**src/rtl/pwm_pkg.sv**
```systemverilog
// pwm_pkg: shared types for the multi-phase centre-aligned PWM block.
//   dir_t  - counter direction
//   cnt_t  - period counter / compare value
//   dt_t   - dead-time count
//   cfg_t  - period, per-channel duty, dead-time; used for both the pending
//            (shadow) register and the active register.
// The PWM_* constants size the config struct, so the top's parameters
// default to them and must match them.
package pwm_pkg;

    localparam int PWM_N_CH      = 3;
    localparam int PWM_CNT_WIDTH = 16;
    localparam int PWM_DT_WIDTH  = 8;

    typedef enum logic {UP = 1'b0, DOWN = 1'b1} dir_t;

    typedef logic [PWM_CNT_WIDTH-1:0] cnt_t;
    typedef logic [PWM_DT_WIDTH-1:0]  dt_t;

    typedef struct packed {
        cnt_t                   period;
        cnt_t [PWM_N_CH-1:0]    duty;
        dt_t                    deadtime;
    } cfg_t;

endpackage

```
**src/rtl/pwm_deadtime.sv**
```systemverilog
// pwm_deadtime: one channel of complementary gate drive with dead-time.
//   i_clk, i_rst : clock, synchronous active-high reset
//   i_clr        : force both gates low and forget the last raw level
//   i_raw        : raw compare result (1 = high side wants to conduct)
//   i_dt         : dead-time in clock cycles, latched on every raw edge
//   o_hi, o_lo   : registered high/low side gates, never both high
module pwm_deadtime
    import pwm_pkg::*;
#(
    parameter int DT_WIDTH = PWM_DT_WIDTH
)(
    input  logic                i_clk,
    input  logic                i_rst,
    input  logic                i_clr,
    input  logic                i_raw,
    input  logic [DT_WIDTH-1:0] i_dt,
    output logic                o_hi,
    output logic                o_lo
);

    logic                r_prev;
    logic [DT_WIDTH-1:0] r_dt_cnt;
    logic                r_hi;
    logic                r_lo;

    always_ff @(posedge i_clk) begin
        if (i_rst || i_clr) begin
            r_prev   <= 1'b0;
            r_dt_cnt <= '0;
            r_hi     <= 1'b0;
            r_lo     <= 1'b0;
        end else if (i_raw != r_prev) begin
            // Every raw edge restarts the dead-time window; the side being
            // released drops immediately, the other side waits.
            r_prev   <= i_raw;
            r_dt_cnt <= i_dt;
            if (i_dt == '0) begin
                r_hi <= i_raw;
                r_lo <= ~i_raw;
            end else begin
                r_hi <= 1'b0;
                r_lo <= 1'b0;
            end
        end else if (r_dt_cnt != '0) begin
            r_dt_cnt <= r_dt_cnt - 1'b1;
            // Last dead-time cycle: assert the new side on this edge.
            if (r_dt_cnt == DT_WIDTH'(1)) begin
                r_hi <= i_raw;
                r_lo <= ~i_raw;
            end else begin
                r_hi <= 1'b0;
                r_lo <= 1'b0;
            end
        end else begin
            r_hi <= i_raw;
            r_lo <= ~i_raw;
        end
    end

    assign o_hi = r_hi;
    assign o_lo = r_lo;

endmodule

```
**src/rtl/pwm_multi_phase.sv**
```systemverilog
// pwm_multi_phase: N-channel centre-aligned PWM with complementary outputs
// and per-edge dead-time. Configuration is offered through a valid/ready
// shadow slot and becomes active only at a counter valley (cnt == 0).
//   clk, rst     : clock, synchronous active-high reset
//   enable       : run counter/outputs; 0 holds cnt at 0 and gates low
//   valid, ready : config handshake (captured on valid & ready)
//   period_top   : counter peak P
//   duty_in      : per-channel compare, ch i at [i*CNT_WIDTH +: CNT_WIDTH]
//   deadtime     : dead-time D in clock cycles
//   pwm_hi_out   : high-side gates
//   pwm_lo_out   : low-side gates
//   sync_out     : one-cycle pulse per valley while enabled
module pwm_multi_phase
    import pwm_pkg::*;
#(
    parameter int N_CH      = PWM_N_CH,
    parameter int CNT_WIDTH = PWM_CNT_WIDTH,
    parameter int DT_WIDTH  = PWM_DT_WIDTH
)(
    input  logic                      clk,
    input  logic                      rst,
    input  logic                      enable,
    input  logic                      valid,
    output logic                      ready,
    input  logic [CNT_WIDTH-1:0]      period_top,
    input  logic [N_CH*CNT_WIDTH-1:0] duty_in,
    input  logic [DT_WIDTH-1:0]       deadtime,
    output logic [N_CH-1:0]           pwm_hi_out,
    output logic [N_CH-1:0]           pwm_lo_out,
    output logic                      sync_out
);

    cfg_t   r_active;
    cfg_t   r_pending;
    logic   r_pend_full;
    cnt_t   r_cnt;
    dir_t   r_dir;
    logic   r_sync;

    cfg_t            w_offer;
    logic            w_valley;
    logic            w_load;
    cnt_t            w_period;
    logic            w_off;
    logic [N_CH-1:0] w_raw;

    always_comb begin
        w_offer          = '0;
        w_offer.period   = period_top;
        w_offer.deadtime = deadtime;
        for (int i = 0; i < N_CH; i++)
            w_offer.duty[i] = duty_in[i*CNT_WIDTH +: CNT_WIDTH];
    end

    assign w_valley = (r_cnt == '0);
    assign w_load   = w_valley & r_pend_full;
    // The step out of a valley already uses the period being loaded there,
    // so a new P (including P = 0) takes effect without a stray count.
    assign w_period = w_load ? r_pending.period : r_active.period;
    assign w_off    = ~enable | (r_active.period == '0);

    // Triangle counter: 0,1..P,P-1..1,0 -> 2P cycles per period.
    always_ff @(posedge clk) begin
        if (rst) begin
            r_cnt <= '0;
            r_dir <= UP;
        end else if (!enable || w_period == '0) begin
            r_cnt <= '0;
            r_dir <= UP;
        end else if (r_dir == UP) begin
            if (r_cnt < w_period) begin
                r_cnt <= r_cnt + cnt_t'(1);
            end else begin
                r_dir <= DOWN;
                r_cnt <= r_cnt - cnt_t'(1);
            end
        end else begin
            if (r_cnt != '0) begin
                r_cnt <= r_cnt - cnt_t'(1);
            end else begin
                r_dir <= UP;
                r_cnt <= r_cnt + cnt_t'(1);
            end
        end
    end

    // Shadow slot. Load and capture are exclusive (load needs a full slot,
    // capture an empty one), so a capture on a valley waits for the next.
    always_ff @(posedge clk) begin
        if (rst) begin
            r_active    <= '0;
            r_pending   <= '0;
            r_pend_full <= 1'b0;
        end else if (w_load) begin
            r_active    <= r_pending;
            r_pend_full <= 1'b0;
        end else if (valid && !r_pend_full) begin
            r_pending   <= w_offer;
            r_pend_full <= 1'b1;
        end
    end

    // Registered so the pulse lines up with the registered gate outputs.
    always_ff @(posedge clk) begin
        if (rst) r_sync <= 1'b0;
        else     r_sync <= enable & w_valley;
    end

    for (genvar gi = 0; gi < N_CH; gi++) begin : g_ch
        assign w_raw[gi] = (r_cnt < r_active.duty[gi]);

        pwm_deadtime #(
            .DT_WIDTH (DT_WIDTH)
        ) u_dt (
            .i_clk (clk),
            .i_rst (rst),
            .i_clr (w_off),
            .i_raw (w_raw[gi]),
            .i_dt  (r_active.deadtime),
            .o_hi  (pwm_hi_out[gi]),
            .o_lo  (pwm_lo_out[gi])
        );
    end

    assign ready    = ~r_pend_full;
    assign sync_out = r_sync;

endmodule

```
**config.mk**
```make
export PLATFORM = ihp-sg13g2
export DESIGN_NAME = pwm_multi_phase
export DESIGN_NICKNAME = d
export VERILOG_FILES = /design/src/rtl/pwm_pkg.sv /design/src/rtl/pwm_deadtime.sv /design/src/rtl/pwm_multi_phase.sv
export SDC_FILE = /design/constraint.sdc
export NUM_CORES = 1
export LEC_CHECK = 0
export BUFFER_PORTS_ARGS = -buffer_cell sg13g2_buf_2
export CAP_MARGIN = 20
export CORE_UTILIZATION = 40
export DETAILED_ROUTE_END_ITERATION = 10
export PLACE_DENSITY = 0.69
export SYNTH_ARGS = -nofsm -noshare
export SYNTH_HDL_FRONTEND = slang
export SYNTH_SLANG_ARGS = --single-unit
```
**constraint.sdc**
```tcl
create_clock -name clk -period 5.8 [get_ports clk]
set_clock_uncertainty 0.05 [all_clocks]
set_input_delay 0.58 -clock clk [delete_from_list [all_inputs] [get_ports clk]]
set_output_delay 0.58 -clock clk [all_outputs]
set_load 0.05 [all_outputs]
```
==> results of run 1 <==
-- routing by layer --
metal	routed length [um]	up-vias
Metal1	-	4870
Metal2	20100	4122
Metal3	17100	237
Metal4	1810	0
Metal5	0	-
-- report_power, final --
part | switching, mW | internal, mW | total (mW)
registers | 0.0937 | 2.05 | 2.14
clock network | 0.415 | 0.821 | 1.24
logic | 1.03 | 0.617 | 1.65
-- flip-flops by register name, indices dropped and copies added (netlist names) --
register            count
g_ch.u_dt.o_hi          3
g_ch.u_dt.o_lo          3
g_ch.u_dt.r_dt_cnt     24
g_ch.u_dt.r_prev        3
r_active               72
r_cnt                  16
r_dir                   1
r_pend_full             1
r_pending              72
sync_out                1
-- critical path: stages (launching register included) --
cell,delay [ps]
dfrbpq_1,250
nor4_2,240
nand2_2,160
or3_1,260
buf_1,210
buf_1,210
mux2_1,200
a22oi_1,80
a21o_1,150
a221oi_1,380
and2_2,250
buf_1,170
buf_1,190
a22oi_1,110
a21oi_1,100
-- placed cells by master, fill, tap and decap left out, types with 20 or more instances in the layout --
master,netlist,final
nor2b_1,41,41
and2_1,20,20
dfrbpq_1,196,196
nand3_1,26,26
nor3_1,38,38
a21oi_1,189,189
buf_8,5,33
mux2_1,28,28
nor2_1,56,56
nand2_1,305,305
tiehi,1,196
inv_1,48,52
buf_2,8,83
o21ai_1,54,54
a22oi_1,20,20
buf_1,72,98
nand2b_1,27,27
-- final timing paths --
check / cells past startpoint / to / slack (ps)
setup / recovery: 14 / r_cnt[4]$_SDFF_PP0_ / 2640
hold / removal: 2 / r_active[45]$_SDFFE_PP0P_ / 230
setup reg to reg: 14 / r_cnt[4]$_SDFF_PP0_ / 2640
hold reg to reg: 2 / r_active[45]$_SDFFE_PP0P_ / 230
-- kinds of logic (layout without fill, tap and decap cells) --
group	after synthesis	in the layout	share of synthesized area (%)
flip-flops	196	196	49.8
AND/OR/NAND/NOR	577	577	24.8
XOR/XNOR	22	22	1.66
AO/OA/AOI/OAI	292	292	14.7
multiplexers	30	30	2.84
buffers and inverters	146	283	6.15
other	1	196	0.0376
-- metrics by stage --
| stage | setup slack [ps] | total power, mW | hold slack (ps) | util (%) |
|---|---|---|---|---|
| 6_report | 2640 | 5.03 | 235 | 48.3 |
| 5_1_grt | 2330 | 5.28 | 243 | 48.3 |
| 4_1_cts | 2650 | 5.03 | 238 | 48.3 |
| 3_5_place_dp | 2670 | 3.79 | 234 | 45.0 |
| 3_3_place_gp | 2810 | 3.76 | 230 | 45.0 |
| 2_1_floorplan | 3740 | 3.45 | 223 | - |
-- area by class of cell --
type                            count  area [um^2]  share of cell area [%]
Tie cell                          196         1420                    6.25
Sequential cell                   196         9600                    42.2
Timing Repair Buffer              181         1460                    6.43
Clock inverter                      4         21.8                  0.0956
Clock buffer                       49         1500                    6.61
Multi-Input combinational cell    921         8480                    37.3
Inverter                           49          269                    1.18
==> out/metrics.yaml, run 1 <==
finish:
  insertedDiodeCount: 0
  finish.instance_area_um2: 22800
  instances_no_fill: 1596
  finalNetCount: 1670
  drive_gt1_share_pct: 9.34
  synthToLayoutAreaGrowth_pct: 18.1
  fill_cells: 2786
status:
  violations: "fanout limit"
  status: "finished, violations left"
floorplanning:
  die_x_um: 255
  initial_core_util_pct: 40.9
  rows: 57
  coreArea_um2: 47200
  pin_count: 84
  die_h_um: 255
  tap-cell-count: 0
  die_area_um2: 64800
synthesis:
  yosysMostFrequentCell: "nand2_1"
  synth_area_leaders: "dfrbpq_1, nand2_1, a21oi_1"
  post-synth-top-area-cell: "dfrbpq_1"
  synth_top_area_share_pct: 49.8
  syn_inst: 1264
  synth_ff_type: "dfrbpq_1"
  syn_avg_cell_area_um2: 15.3
  synth-seq-cells: 196
  syn-cell-area_um2: 19300
  ys_seq_area_share_pct: 49.8
  ys_warn_count: 1
  synthTopCellsByCount: "nand2_1, dfrbpq_1, a21oi_1"
  ys_types: 39
detailed_routing:
  dr.pass1.iters: 5
  ant_nets: 0
  vias: 9229
  vias_per_cell: 5.78
  wl_um: 39000
  post_drt_wl_per_cell_um: 24.4
  drc: 0
  dr.first_iter.drc_count: 560
cts:
  cts_resized: 0
  ctsHoldBuffers: 0
  clk_pin_slew_ps: 30
  postCtsSetupRepairBufs: 0
  cts-root-buf: "buf_8"
  clockBufferDepth: 3
  clk_latency_ps: 380
  htree_levels: 5
  cts-buffers-inserted: 49
  cts_tree: "built"
  cts_sinks: 196
setup_path:
  r2r-start: "r_cnt[5]$_SDFF_PP0_"
  arrival_ps: 3350
  worstSetupStartpoint: "r_cnt[5]$_SDFF_PP0_"
  crit_type: "reg2reg"
  critPathLaunchType: "flip-flop"
  crit_fanout: 8
  worstPathRequired_ps: 5990
  end_kind: "flip-flop"
sta:
  period_minus_slack_ps: 3160
  finalSetupViolations: 0
  slew-limit-headroom_pct: 76.2
  rsz0062_at_grt: "false"
  slew_viol_final: 0
  tightest_slew_ps: 598
  hold_viol: 0
  drv_fanout: 1
  tns_ps: 0
  fin_crit_sh_pct: 54.5
  fmax_mhz: 317
grt:
  antenna_found_initial: 0
  grt_max_degree: 17
  grt_use_metal2_pct: 19.3
  grt_use_metal3_pct: 12.7
  grt_pass1_wl_um: 61100
  grt_usage_pct: 7.97
  grt_pass1_vias: 9500
  gr-usage-metal4_pct: 0.655
  busiest_layer: "Metal2"
  gr-total-overflow: 0
worst_hold_path:
  min-delay-start: "r_pending[45]$_SDFFE_PP0P_"
  hold_class: "reg2reg"
placed_design:
  placed_cells: 1543
  place.gp.congestion: 0.500
  io_buffer_count: 83
  placed_cell_area_um2: 21200
  hpwl_um: 31100
run:
  drv_cap: 0
power:
  ir_worst_vdd_v: 0.00602
  p_per_area_nw_per_um2: 221
  power.leakage_nw: 1620
Power figures use the tool's default switching activity.
==> run 2: changes to the inputs <==
Settings changed: PLACE_DENSITY 0.69 to 0.71.
Clock period 5.8 ns to 2.7 ns, I/O delays scaled along.
==> run 2 against run 1 <==
The flow still finishes with violations (fanout limit). Non-clock buffer count rose by 59. Fmax rose by 24%. Sequential power rose by 110%. Critical path depth fell by 1. Critical path type unchanged. Critical endpoint is now r_cnt[6]$_SDFF_PP0_. Largest cell class unchanged.
==> out/metrics.yaml, run 2 (synthesis results as in run 1) <==
power:
  power.leakage_nw: 1600
  finalPower_mw: 10.8
  p_per_area_nw_per_um2: 459
  ir_worst_vdd_v: 0.0108
sta:
  tns_ps: 0
  finalSetupViolations: 0
  fin_crit_sh_pct: 94.2
  tightest_slew_ps: 548
  slew-limit-headroom_pct: 78.1
  rsz0062_at_grt: "false"
  hold_viol: 0
  drv_fanout: 1
  fmax_mhz: 393
  period_minus_slack_ps: 2540
  slew_viol_final: 0
finish:
  instances_no_fill: 1655
  reg_top3: "r_active x72, r_pending x72, g_ch.u_dt.r_dt_cnt x24"
  insertedDiodeCount: 0
  synthToLayoutAreaGrowth_pct: 22.6
  drive_gt1_share_pct: 9.18
  utilization_pct: 50.1
  layout_commonest_cell: "nand2_1"
  layout_common_cells: "nand2_1, dfrbpq_1, tiehi"
  finalNetCount: 1729
  fill_cells: 2671
cts:
  cts_tree: "built"
  cts-buffers-inserted: 49
  cts_sinks: 196
  clk_pin_slew_ps: 30
  clk_latency_ps: 380
  postCtsSetupRepairBufs: 0
  clockBufferDepth: 3
  htree_levels: 5
  cts-root-buf: "buf_8"
floorplanning:
  pin_count: 84
  die_x_um: 255
  tap-cell-count: 0
  initial_core_util_pct: 40.9
  rows: 57
  coreArea_um2: 47200
  die_area_um2: 64800
  die_h_um: 255
detailed_routing:
  wl_um: 39800
  dr.first_iter.drc_count: 611
  vias_per_cell: 5.79
  ant_nets: 0
  post_drt_wl_per_cell_um: 24.0
  dr.pass1.iters: 4
  vias: 9578
  drc: 0
worst_hold_path:
  hold_class: "in2reg"
  hold_path_end: "r_pending[64]$_SDFFE_PP0P_"
  whs_path_depth: 3
  min-delay-start: "period_top[8]"
setup_path:
  crit_fanout: 8
  worstReg2RegEnd: "r_cnt[6]$_SDFF_PP0_"
  arrival_ps: 2740
  end_kind: "flip-flop"
  critPathLaunchType: "flip-flop"
  worstPathRequired_ps: 2900
  r2r_slack_ps: 160
  crit_type: "reg2reg"
  worstRegToRegCells: 13
  r2r-start: "r_cnt[5]$_SDFF_PP0_"
grt:
  grt_pass1_vias: 9577
  grt_pass1_wl_um: 62300
  gr-total-overflow: 0
  grt_usage_pct: 8.08
  antenna_found_initial: 0
  grt_max_degree: 17
placed_design:
  place.gp.congestion: 0.504
  io_buffer_count: 83
  hpwl_um: 30800
  placed_cells: 1556
run:
  drv_cap: 0
status:
  violations: "fanout limit"
  status: "finished, violations left"
==> run 2: critical path: stages (launching register included) <==
cell	delay (ps)
dfrbpq_1	250
nor4_2	240
nand2_2	150
or3_1	250
buf_1	170
mux2_1	210
xnor2_1	110
nand2b_1	100
nor2_1	90
nand2_1	70
o21ai_1	260
buf_1	240
a22oi_1	110
a21oi_1	100
==> run 2: metrics by stage <==
| stage | instance area, um^2 | hold WS [ps] | setup slack (ps) |
|---|---|---|---|
| 6_report | 23600 | 20.7 | 158 |
| 3_3_place_gp | 21300 | 231 | 295 |
| 5_1_grt | 23600 | 0.149 | 17.1 |
| 4_1_cts | 23300 | 0.113 | 190 |
| 2_1_floorplan | 20700 | 223 | 636 |
| 3_5_place_dp | 21300 | 235 | 206 |
==> run 2: timing repair <==
item	CTS	global route
endpoints found under the hold margin	26	20
hold buffers	26	20
setup endpoints to repair	0	5
resized for setup	0	1
==> run 2: worst max-delay path by stage <==
stage                        startpoint                   end  depth (start not counted)
CTS                 r_cnt[5]$_SDFF_PP0_   r_cnt[6]$_SDFF_PP0_                         12
finish              r_cnt[5]$_SDFF_PP0_   r_cnt[6]$_SDFF_PP0_                         13
floorplan           r_cnt[5]$_SDFF_PP0_   r_cnt[2]$_SDFF_PP0_                         16
global route        r_cnt[5]$_SDFF_PP0_   r_cnt[6]$_SDFF_PP0_                         13
global placement    r_cnt[5]$_SDFF_PP0_  r_cnt[15]$_SDFF_PP0_                         13
detailed placement  r_cnt[5]$_SDFF_PP0_   r_cnt[6]$_SDFF_PP0_                         12
==> run 2: per-layer routing <==
metal	track usage [%]	wire length [um]	vias to the layer above
Metal3	12.3	16800	277
Metal2	20.4	21100	4292
Metal1	-	-	5005
Metal4	0.407	1810	4
Metal5	0	44	-
==> run 2: where the power goes <==
group / internal (mW) / switching (mW)
Sequential: 4.40 / 0.188
Clock: 1.76 / 0.877
Combinational: 1.39 / 2.22
==> run 2: area by class of cell <==
class | instances | area (um^2) | area share (%)
timing repair buffer | 240 | 2320 | 9.81
inverter | 49 | 269 | 1.14
sequential | 196 | 9600 | 40.6
tie | 196 | 1420 | 6.02
clock buffer | 49 | 1500 | 6.37
clock inverter | 4 | 21.8 | 0.0921
multi-input combinational | 921 | 8490 | 35.9
==> run 3: changes to the inputs <==
Settings changed: RECOVER_POWER set to 100.
==> run 3 against run 2 <==
Non-clock buffer count stayed put. Count of clock-buffer cells in the layout is the same. Combinational power is essentially flat. Routed wire length decreased by 0.12%. Highest routed layer is now Metal4. The run still ends with fanout limit unresolved. Die area unchanged. Sequential share of layout area rose by 0.059 points. Power down 0.20%.
==> out/metrics.yaml, run 3 (synthesis results as in run 1) <==
finish:
  drive_gt1_share_pct: 8.34
  synthToLayoutAreaGrowth_pct: 22.4
  reg_top3: "r_active x72, r_pending x72, g_ch.u_dt.r_dt_cnt x24"
  fill_cells: 2676
  multiInputGateArea_um2: 8480
  finalNetCount: 1729
  insertedDiodeCount: 0
  layout_common_cells: "nand2_1, dfrbpq_1, tiehi"
  layout_commonest_cell: "nand2_1"
  register_area_um2: 9600
detailed_routing:
  vias_per_cell: 5.78
  wl_um: 39700
  post_drt_wl_per_cell_um: 24.0
  dr.first_iter.drc_count: 559
  vias: 9564
  dr.pass1.iters: 5
  drc: 0
  ant_nets: 0
cts:
  postCtsSetupRepairBufs: 0
  htree_levels: 5
  clockBufferDepth: 3
  cts-buffers-inserted: 49
  cts_tree: "built"
  cts-root-buf: "buf_8"
  clk_latency_ps: 380
  cts_sinks: 196
  clk_pin_slew_ps: 30
setup_path:
  cpPeakStageDelay_ps: 250
  critPathSlowestCell: "dfrbpq_1"
  end_kind: "flip-flop"
  worstPathRequired_ps: 2900
  critPathLaunchType: "flip-flop"
  crit_type: "reg2reg"
  arrival_ps: 2760
  crit_fanout: 8
  crit_chain: "nor4_2, nand2_2, or3_1, buf_1, mux2_1, xnor2_1, nand2b_1, nor4_1, a221oi_1, and2_1, buf_1, a221oi_1, a21oi_2"
grt:
  antenna_found_initial: 0
  grt_usage_pct: 8.08
  gr-total-overflow: 0
  grt_pass1_wl_um: 62300
  grt_max_degree: 17
  grt_pass1_vias: 9577
floorplanning:
  die_area_um2: 64800
  coreArea_um2: 47200
  die_x_um: 255
  pin_count: 84
  initial_core_util_pct: 40.9
  die_h_um: 255
  rows: 57
  tap-cell-count: 0
placed_design:
  place.gp.congestion: 0.504
  io_buffer_count: 83
  hpwl_um: 30800
sta:
  tightest_slew_ps: 545
  tns_ps: 0
  finalSetupViolations: 0
  drv_fanout: 1
  fmax_mhz: 390
  period_minus_slack_ps: 2560
  slew-limit-headroom_pct: 78.3
  slew_viol_final: 0
  rsz0062_at_grt: "false"
  fin_crit_sh_pct: 94.8
  hold_viol: 0
status:
  status: "finished, violations left"
  violations: "fanout limit"
power:
  finalPower_mw: 10.8
  power.leakage_nw: 1600
  ir_worst_vdd_v: 0.0108
  p_per_area_nw_per_um2: 459
worst_hold_path:
  hold_class: "in2reg"
run:
  drv_cap: 0
[run 3: worst max-delay path: cells and delay by family (launching register included)]
family	cells	cell delay, ps
and+or+nand+nor	6	1080
AOI/OAI and AO/OA	3	410
buffers and inverters	2	320
DFF	1	250
muxes	1	210
xor gates and xnor gates	1	110
[run 3: per-layer routing]
metal	vias up	share of wire, %	routed length [um]	global-route usage (%)
Metal2	4291	53	21100	20.4
Metal5	-	0	0	0
Metal4	0	4.6	1820	0.407
Metal1	5004	-	-	-
Metal3	269	42	16800	12.3
[run 3: worst paths after layout]
path / start / endpoint / slack [ps] / cells after the start
worst min register to register: r_pending[47]$_SDFFE_PP0P_ / r_active[47]$_SDFFE_PP0P_ / 240 / 2
worst min-delay path: duty_in[32] / r_pending[40]$_SDFFE_PP0P_ / 20 / 3
worst max-delay path: r_cnt[5]$_SDFF_PP0_ / r_cnt[9]$_SDFF_PP0_ / 140 / 13
worst max register to register: r_cnt[5]$_SDFF_PP0_ / r_cnt[9]$_SDFF_PP0_ / 140 / 13
[run 3: stage by stage]
stage / std cells / utilization (%) / setup WS [ps] / cell area (um^2) / hold WS [ps]
final: 1655 / 50.0 / 139 / 23600 / 23.7
after global routing: 1655 / 50.0 / 22.9 / 23600 / 0.149
after CTS: 1635 / 49.4 / 190 / 23300 / 0.113
after detailed placement: 1556 / 45.3 / 206 / 21300 / 235
after global placement: 1556 / 45.3 / 295 / 21300 / 231
after floorplan: 1459 / - / 636 / 20700 / 223
[run 3: where the power goes]
| part | switching, mW | internal (mW) | total, mW |
|---|---|---|---|
| Combinational | 2.23 | 1.37 | 3.59 |
| Sequential | 0.186 | 4.40 | 4.59 |
| Clock | 0.876 | 1.76 | 2.64 |
[run 3: layout make-up]
cell class	instances	share of cell area [%]
inverter	49	1.13
clock buffer	49	6.37
timing repair buffer	240	9.75
sequential	196	40.7
clock inverter	4	0.0923
multi-input combinational	921	35.9
tie	196	6.03
[run 3: what timing repair did]
item / 4_1_cts / 5_1_grt
endpoints found under the hold margin: 26 / 20
setup endpoints to repair: 0 / 5
resized for setup: 0 / 1
hold buffers: 26 / 20
